## src/rtl/busb_skid_mux_if.sv

```systemverilog
`default_nettype none
// +-----------------------------------------------------------------------------
// | busb_skid_mux_if : source/select request and bus-B delivery signals
// | Revision 1.0
// +-----------------------------------------------------------------------------
interface busb_skid_mux_if #(
  parameter int DATA_W  = 16,
  parameter int NUM_SRC = 8,
  parameter int SEL_W   = 3,
  parameter int CNT_W   = 16
);
  logic [NUM_SRC*DATA_W-1:0] src;
  logic [SEL_W-1:0]          flagb;
  logic                      sext;
  logic                      in_valid;
  logic                      in_ready;
  logic [DATA_W-1:0]         busb;
  logic                      busb_valid;
  logic                      busb_ready;
  logic                      sel_err;
  logic                      err_clr;
  logic [CNT_W-1:0]          xfer_cnt;

  modport master (
    output src, flagb, sext, in_valid, busb_ready, err_clr,
    input  in_ready, busb, busb_valid, sel_err, xfer_cnt
  );

  modport slave (
    input  src, flagb, sext, in_valid, busb_ready, err_clr,
    output in_ready, busb, busb_valid, sel_err, xfer_cnt
  );
endinterface
`default_nettype wire

```

## src/rtl/busb_skid_mux.sv

```systemverilog
`default_nettype none
// +-----------------------------------------------------------------------------
// | busb_skid_mux : registered bus-B source selector with 2-entry skid buffer
// | Revision 1.0
// +-----------------------------------------------------------------------------
module busb_skid_mux #(
  parameter int          DATA_W      = 16,
  parameter int          NUM_SRC     = 8,
  parameter int          SEL_W       = 3,
  parameter int          NARROW_W    = 8,
  parameter logic [15:0] NARROW_MASK = 16'h00C0,
  parameter int          CNT_W       = 16
) (
  input  wire logic       clk,
  input  wire logic       rst_n,
  busb_skid_mux_if.slave  bus
);

  logic [DATA_W-1:0] w_word;
  logic              w_illegal;
  logic              w_accept;
  logic              w_out_hs;

  logic [DATA_W-1:0] r_busb;
  logic              r_busb_valid;
  logic [DATA_W-1:0] r_skid;
  logic              r_skid_full;
  logic              r_sel_err;
  logic [CNT_W-1:0]  r_xfer_cnt;

  // Any select with no matching slot stays flagged illegal and yields zero.
  always_comb begin
    w_word    = '0;
    w_illegal = 1'b1;
    for (int i = 0; i < NUM_SRC; i++) begin
      if (bus.flagb == SEL_W'(i)) begin
        w_illegal = 1'b0;
        if (NARROW_MASK[i]) begin
          w_word = {{(DATA_W-NARROW_W){bus.sext & bus.src[i*DATA_W+NARROW_W-1]}},
                    bus.src[i*DATA_W +: NARROW_W]};
        end else begin
          w_word = bus.src[i*DATA_W +: DATA_W];
        end
      end
    end
  end

  assign w_accept = bus.in_valid & ~r_skid_full;
  assign w_out_hs = r_busb_valid & bus.busb_ready;

  always_ff @(posedge clk or negedge rst_n) begin
    if (!rst_n) begin
      r_busb       <= '0;
      r_busb_valid <= 1'b0;
      r_skid       <= '0;
      r_skid_full  <= 1'b0;
    end else if (r_skid_full && bus.busb_ready) begin
      r_busb       <= r_skid;
      r_busb_valid <= 1'b1;
      r_skid_full  <= 1'b0;
    end else if (w_accept && (!r_busb_valid || bus.busb_ready)) begin
      r_busb       <= w_word;
      r_busb_valid <= 1'b1;
    end else if (w_accept) begin
      r_skid       <= w_word;
      r_skid_full  <= 1'b1;
    end else if (w_out_hs) begin
      r_busb_valid <= 1'b0;
    end
  end

  // Set has priority over clear when both happen in one cycle.
  always_ff @(posedge clk or negedge rst_n) begin
    if (!rst_n) begin
      r_sel_err <= 1'b0;
    end else if (w_accept && w_illegal) begin
      r_sel_err <= 1'b1;
    end else if (bus.err_clr) begin
      r_sel_err <= 1'b0;
    end
  end

  always_ff @(posedge clk or negedge rst_n) begin
    if (!rst_n) begin
      r_xfer_cnt <= '0;
    end else if (w_out_hs) begin
      r_xfer_cnt <= r_xfer_cnt + CNT_W'(1);
    end
  end

  assign bus.in_ready   = ~r_skid_full;
  assign bus.busb       = r_busb;
  assign bus.busb_valid = r_busb_valid;
  assign bus.sel_err    = r_sel_err;
  assign bus.xfer_cnt   = r_xfer_cnt;

endmodule
`default_nettype wire

```

## src/flat_wrapper.sv

```systemverilog
// flat-port wrapper written by rule: the top's interface ports become plain ports
module busb_skid_mux_flat 
#(
  parameter int          DATA_W      = 16,
  parameter int          NUM_SRC     = 8,
  parameter int          SEL_W       = 3,
  parameter int          NARROW_W    = 8,
  parameter logic [15:0] NARROW_MASK = 16'h00C0,
  parameter int          CNT_W       = 16
)
  (clk, rst_n, bus_src, bus_flagb, bus_sext, bus_in_valid, bus_busb_ready, bus_err_clr, bus_in_ready, bus_busb, bus_busb_valid, bus_sel_err, bus_xfer_cnt);
  busb_skid_mux_if #(.DATA_W(DATA_W), .NUM_SRC(NUM_SRC), .SEL_W(SEL_W), .CNT_W(CNT_W)) bus_i ();
  input  wire logic clk;
  input  wire logic rst_n;
  input wire logic [$bits(bus_i.src)-1:0] bus_src;
  input wire logic [$bits(bus_i.flagb)-1:0] bus_flagb;
  input wire logic [$bits(bus_i.sext)-1:0] bus_sext;
  input wire logic [$bits(bus_i.in_valid)-1:0] bus_in_valid;
  input wire logic [$bits(bus_i.busb_ready)-1:0] bus_busb_ready;
  input wire logic [$bits(bus_i.err_clr)-1:0] bus_err_clr;
  output wire logic [$bits(bus_i.in_ready)-1:0] bus_in_ready;
  output wire logic [$bits(bus_i.busb)-1:0] bus_busb;
  output wire logic [$bits(bus_i.busb_valid)-1:0] bus_busb_valid;
  output wire logic [$bits(bus_i.sel_err)-1:0] bus_sel_err;
  output wire logic [$bits(bus_i.xfer_cnt)-1:0] bus_xfer_cnt;
  assign bus_i.src = bus_src;
  assign bus_i.flagb = bus_flagb;
  assign bus_i.sext = bus_sext;
  assign bus_i.in_valid = bus_in_valid;
  assign bus_i.busb_ready = bus_busb_ready;
  assign bus_i.err_clr = bus_err_clr;
  assign bus_in_ready = bus_i.in_ready;
  assign bus_busb = bus_i.busb;
  assign bus_busb_valid = bus_i.busb_valid;
  assign bus_sel_err = bus_i.sel_err;
  assign bus_xfer_cnt = bus_i.xfer_cnt;
  busb_skid_mux #(.DATA_W(DATA_W), .NUM_SRC(NUM_SRC), .SEL_W(SEL_W), .NARROW_W(NARROW_W), .NARROW_MASK(NARROW_MASK), .CNT_W(CNT_W)) u_core (.clk(clk), .rst_n(rst_n), .bus(bus_i));
endmodule
```

## config.mk

```make
export PLATFORM = ihp-sg13g2
export DESIGN_NAME = busb_skid_mux_flat
export DESIGN_NICKNAME = d
export VERILOG_FILES = /design/src/rtl/busb_skid_mux_if.sv /design/src/rtl/busb_skid_mux.sv /design/src/flat_wrapper.sv
export SDC_FILE = /design/constraint.sdc
export NUM_CORES = 1
export LEC_CHECK = 0
export BUFFER_PORTS_ARGS = -buffer_cell sg13g2_buf_2
export CAP_MARGIN = 5
export CORE_MARGIN = 17
export CORE_UTILIZATION = 44
export DETAILED_ROUTE_END_ITERATION = 10
export PLACE_DENSITY_LB_ADDON = 0.2
export SETUP_SLACK_MARGIN = 0.2
export SYNTH_ARGS = -nofsm -noshare
export SYNTH_HDL_FRONTEND = slang
export SYNTH_SLANG_ARGS = --single-unit
```

## constraint.sdc

```tcl
create_clock -name clk -period 1.1 [get_ports clk]
set_input_delay 0.055 -clock clk [delete_from_list [all_inputs] [get_ports clk]]
set_output_delay 0.055 -clock clk [all_outputs]
set_load 0.01 [all_outputs]
```

==> results of run 1 <==
==> flip-flops by register name, indices dropped and copies added (netlist names) <==
signal / count
u_core.r_skid_full: 1
u_core.bus.busb: 16
u_core.bus.xfer_cnt: 16
u_core.bus.busb_valid: 1
u_core.r_skid: 16
==> synthesized netlist by cell type <==
cell | count | share of area
a22oi_1 | 19 | 0.036
a21o_1 | 4 | 0.0089
nand4_1 | 8 | 0.015
nor4_1 | 3 | 0.0057
nor3_2 | 1 | 0.0029
nor2_1 | 14 | 0.018
nor2b_1 | 10 | 0.016
dfrbpq_1 | 50 | 0.43
and4_1 | 3 | 0.0077
nand3_1 | 9 | 0.014
inv_1 | 21 | 0.020
and3_1 | 3 | 0.0067
a21oi_1 | 15 | 0.024
mux4_1 | 10 | 0.067
and2_1 | 3 | 0.0048
buf_8 | 2 | 0.0083
a221oi_1 | 24 | 0.061
buf_2 | 6 | 0.0096
nor2_2 | 1 | 0.0019
xnor2_1 | 11 | 0.028
tielo | 1 | 0.0013
a21oi_2 | 1 | 0.0026
buf_1 | 16 | 0.020
nor3_1 | 2 | 0.0032
o21ai_1 | 19 | 0.030
or2_1 | 3 | 0.0048
mux2_1 | 31 | 0.099
nand2_1 | 19 | 0.024
nand2b_1 | 9 | 0.014
xor2_1 | 5 | 0.013
==> cell families (layout without fill, tap and decap cells) <==
family,Yosys count,after routing,synth area share
AOI/OAI and AO/OA,82,82,0.163
other,1,1,0.00128
buffers and inverters,45,259,0.0584
DFF,50,50,0.431
muxes,41,41,0.166
xor gates and xnor gates,16,16,0.0408
and+or+nand+nor,88,88,0.140
==> critical path, stage by stage (launching register included) <==
cell	delay (ps)
dfrbpq_2	200
buf_1	70
or2_1	120
a21o_2	180
buf_8	100
a221oi_1	100
a221oi_1	110
==> layout make-up <==
type | count | area (um^2) | area share
Clock buffer | 9 | 131 | 0.0165
Sequential cell | 50 | 2460 | 0.310
Clock inverter | 6 | 32.7 | 0.00412
Inverter | 21 | 114 | 0.0144
Multi-Input combinational cell | 227 | 2970 | 0.374
Tie cell | 1 | 7.26 | 0.000915
Timing Repair Buffer | 223 | 2220 | 0.280
==> routing by layer <==
metal	vias up	wire, um	global-route usage
Metal1	1677	-	-
Metal5	-	0	0
Metal2	1480	7490	0.215
Metal3	51	7840	0.171
Metal4	0	240	0
==> metrics by stage <==
stage                     instances  cell area [um^2]  setup slack, ps
after floorplan                 323              5780             68.3
after detailed placement        506              7370             17.6
final                           537              7930             76.9
after CTS                       529              7670             75.9
after global placement          506              7370             34.4
after global routing            537              7930             17.5
==> how the worst max path moves through the flow <==
stage | endpoint | slack, ps | cells after the start
after detailed placement | u_core.bus.xfer_cnt[10]$_DFFE_PN0P_ | 20 | 4
after CTS | u_core.bus.xfer_cnt[10]$_DFFE_PN0P_ | 80 | 5
after global placement | u_core.bus.xfer_cnt[15]$_DFFE_PN0P_ | 30 | 4
final | u_core.bus.busb[2]$_DFFE_PN0P_ | 80 | 6
after global routing | u_core.bus.busb[2]$_DFFE_PN0P_ | 20 | 7
after floorplan | u_core.bus.xfer_cnt[10]$_DFFE_PN0P_ | 70 | 4
==> power breakdown <==
group	internal (mW)	switching (mW)
Combinational	0.741	0.691
Clock	0.318	0.407
Sequential	3.08	0.140
Total	4.14	1.24
==> timing repair <==
item                                    CTS  global route
setup buffers                             8             8
pin swaps                                 6            25
endpoints found under the setup margin   34            39
gates resized for setup                  15            21
==> flow_summary.json, run 1 <==
{
  "status": "completed",
  "syn-num-nets": 460,
  "final-setup-viol-count": 0,
  "syn_inst": 323,
  "groute.usage.overall": 0.0955,
  "avgSynthCellArea_um2": 17.6,
  "syn_area_um2": 5690,
  "fillers": 633,
  "holdPathEnd": "u_core.bus.busb_valid$_DFFE_PN0P_",
  "path_clk_slew_ps": 50,
  "seq_area_frac_synth": 0.431,
  "worstSetupEndpointType": "register",
  "worst_slew_pin_slew_ps": 276,
  "clock-sinks": 50,
  "cts_tree": "built",
  "grt_max_degree": 9,
  "fmax_ghz": 0.977,
  "post-dp-hpwl_um": 12600,
  "drive_gt1_frac": 0.382,
  "crit_fanout": 6,
  "cp.arrival_ps": 1120,
  "start_kind": "register",
  "avgRoutedWirePerCell_um": 29.0,
  "tap_cells": 0,
  "yosysUniqueCellTypes": 30,
  "whs_path_depth": 3,
  "synth_warnings": 1,
  "root_buffer": "buf_4",
  "hold_viol": 0,
  "drt_wl_total_um": 15600,
  "rrSetupSlack_ps": 80,
  "synthToLayoutAreaGrowth_pct": 39.4,
  "fin_crit_sh": 0.930,
  "rows": 29,
  "reg2reg_to": "u_core.bus.busb[2]$_DFFE_PN0P_",
  "die_h_um": 148,
  "io_buffers": 153,
  "rr_worst_depth": 6,
  "clk_latency_ps": 230,
  "p_leak_nw": 339,
  "period_needed_ps": 1020,
  "rr_startpoint": "u_core.bus.busb_valid$_DFFE_PN0P_",
  "cts_buffer_depth": 2,
  "skew_ps": 9.47,
  "overflow": 0,
  "nets": 670,
  "die_area_um2": 21800,
  "ys_ff_latch": 50,
  "critPathRequiredTime_ps": 1190,
  "min-delay-start": "bus_in_valid",
  "final_cell_mix": "buf_2 (162), buf_1 (46), dfrbpq_1 (46)",
  "hp-class": "in -> reg",
  "drc": 0,
  "htree_levels": 3,
  "setup_tns_ps": 0,
  "grt_pass1_wl_um": 23300,
  "power_density_nw_per_um2": 678,
  "rsz0062_at_grt": "yes",
  "irDropWorstVdd_v": 0.0108,
  "vias": 3208,
  "slew_violations": 0,
  "hold_buffers": 0,
  "crit_path_start": "u_core.bus.busb_valid$_DFFE_PN0P_",
  "die_w_um": 148,
  "start_util": 0.458,
  "gp_congestion": 0.617,
  "cts_buffers": 9,
  "io_pins": 172,
  "dr.pass1.iters": 4,
  "holdWs_ps": 47.5,
  "final_common_cell": "buf_2",
  "maxCapViolCount": 0,
  "detail_route.vias_per_cell": 5.97,
  "grt_pass1_vias": 3464,
  "path_class": "reg -> reg",
  "core_um2": 12400,
  "relSlewSlack": 0.890,
  "antenna_cells": 0,
  "drtIter0Drc": 240,
  "final_util": 0.639,
  "antenna_found_initial": 0,
  "drv_fanout": 0,
  "ant_nets": 0,
  "total_power_mw": 5.37
}
(Power assumes the default switching activity.)
==> inputs of run 2 (changes only) <==
- clock period: 1.1 -> 0.8 ns (I/O delays scaled with it)
==> run 2 against run 1 <==
Compared with the run above:
- the flow now finishes with violations (negative setup slack)
- clock power is 34% higher
- utilization grew 9.1 points
- final area up 14%
- maximum frequency is 2.2% lower
- die area is the same
- critical path depth decreased by 1
- sequential share of layout area down 3.5 points
- register-to-register slack got worse by 320 ps
- final cell count up 13%
- wire length is 9.0% higher
- critical path type unchanged
- critical endpoint is now u_core.bus.xfer_cnt[10]$_DFFE_PN0P_
- largest power group unchanged
==> flow_summary.json, run 2 (synthesis results as in run 1) <==
{
  "clkPwrFrac": 0.122,
  "htree_levels": 3,
  "groute.usage.overall": 0.100,
  "fillers": 545,
  "tap_cells": 0,
  "dr.pass1.iters": 4,
  "critPathRequiredTime_ps": 900,
  "cts_buffer_depth": 2,
  "root_buffer": "buf_4",
  "worstSetupEndpointType": "register",
  "power_frac_seq": 0.562,
  "path_class": "reg -> reg",
  "core_um2": 12400,
  "switching_share": 0.230,
  "die_h_um": 148,
  "power_density_nw_per_um2": 879,
  "gp_congestion": 0.661,
  "setup_tns_ps": -7460,
  "final-setup-viol-count": 46,
  "grt_pass1_vias": 3800,
  "placed_area_um2": 8090,
  "multi_input_area_um2": 3020,
  "drive_gt1_frac": 0.458,
  "antenna_cells": 0,
  "overflow": 0,
  "design_area_um2": 9060,
  "pre_cts_slack_ps": -196,
  "post-dp-hpwl_um": 13200,
  "fmax_ghz": 0.956,
  "combPwrFrac": 0.316,
  "vias": 3480,
  "cellInternalPower_mw": 6.13,
  "ant_nets": 0,
  "netSwitchingPower_mw": 1.83,
  "cp.arrival_ps": 1150,
  "drv_fanout": 0,
  "period_needed_ps": 1050,
  "nets": 742,
  "die_w_um": 148,
  "skew_ps": 3.81,
  "final_cell_mix": "buf_2 (168), buf_1 (73), buf_8 (43)",
  "register_area_um2": 2490,
  "maxCapViolCount": 0,
  "path_clk_slew_ps": 50,
  "synthToLayoutAreaGrowth_pct": 59.4,
  "final_common_cell": "buf_2",
  "drc": 0,
  "p_leak_nw": 297,
  "status": "finished, violations left",
  "grt_pass1_wl_um": 24800,
  "worst_slew_pin_slew_ps": 233,
  "hp-class": "in -> reg",
  "holdWs_ps": 140,
  "fin_crit_sh": 1.31,
  "drtIter0Drc": 273,
  "rows": 29,
  "rsz0062_at_grt": "yes",
  "violations": "negative setup slack",
  "io_buffers": 153,
  "die_area_um2": 21800,
  "start_util": 0.458,
  "cts_buffers": 9,
  "irDropWorstVdd_v": 0.0163,
  "avgRoutedWirePerCell_um": 27.9,
  "total_power_mw": 7.97,
  "hold_viol": 0,
  "crit_fanout": 6,
  "io_pins": 172,
  "grt_max_degree": 9,
  "start_kind": "register",
  "clk_latency_ps": 230,
  "cts_tree": "built",
  "antenna_found_initial": 0,
  "slew_violations": 0,
  "relSlewSlack": 0.907,
  "detail_route.vias_per_cell": 5.71,
  "drt_wl_total_um": 17000,
  "worst_slack_ps": -246,
  "clock-sinks": 50
}
## run 2: layout make-up
cell class	count	share of cell area
Timing Repair Buffer	295	0.359
Clock buffer	9	0.0144
Clock inverter	6	0.00360
Multi-Input combinational cell	227	0.333
Tie cell	1	0.000801
Inverter	21	0.0140
Sequential cell	50	0.274
## run 2: per-layer routing
layer   part of all wire  wire length, um  GRT usage
Metal5                 0                0          0
Metal4             0.027              453          0
Metal3              0.48             8120      0.179
Metal2              0.50             8410      0.227
## run 2: critical path, stage by stage (launching register included)
cell	delay (ps)
dfrbpq_1	200
nand4_1	130
buf_4	120
nor3_2	180
and4_1	200
xor2_1	100
## run 2: worst paths after layout
path,to,slack (ps),from,cells past startpoint
worst max-delay path,u_core.bus.xfer_cnt[10]$_DFFE_PN0P_,-250,u_core.bus.xfer_cnt[4]$_DFFE_PN0P_,5
worst min register to register,u_core.bus.xfer_cnt[14]$_DFFE_PN0P_,290,u_core.bus.xfer_cnt[14]$_DFFE_PN0P_,1
max in group asynchronous,u_core.bus.xfer_cnt[10]$_DFFE_PN0P_,460,rst_n,3
worst min-delay path,u_core.bus.busb_valid$_DFFE_PN0P_,140,bus_in_valid,4
min in group asynchronous,u_core.bus.busb[15]$_DFFE_PN0P_,150,rst_n,2
worst max register to register,u_core.bus.xfer_cnt[10]$_DFFE_PN0P_,-250,u_core.bus.xfer_cnt[4]$_DFFE_PN0P_,5
## run 2: through the flow
stage | cells | utilization
finish | 609 | 0.730
CTS | 600 | 0.698
detailed placement | 566 | 0.651
global placement | 566 | 0.651
global route | 609 | 0.730
floorplan | 323 | -
## run 2: timing repair
item / 4_1_cts / 5_1_grt
setup endpoints to repair: 66 / 75
pin swaps: 20 / 24
hold endpoints to repair: 0 / 0
hold buffers: 0 / 0
gates resized for setup: 39 / 49
gates cloned: 0 / 0
setup buffers: 19 / 9
## run 2: power groups by stage
stage / clock (mW) / sequential [mW] / combinational (mW)
after floorplan: 0 / 4.56 / 0.938
after global placement: 0 / 4.45 / 1.93
after detailed placement: 0 / 4.47 / 1.97
after CTS: 0.984 / 4.43 / 2.23
after global routing: 1.09 / 4.52 / 2.73
final: 0.972 / 4.48 / 2.52
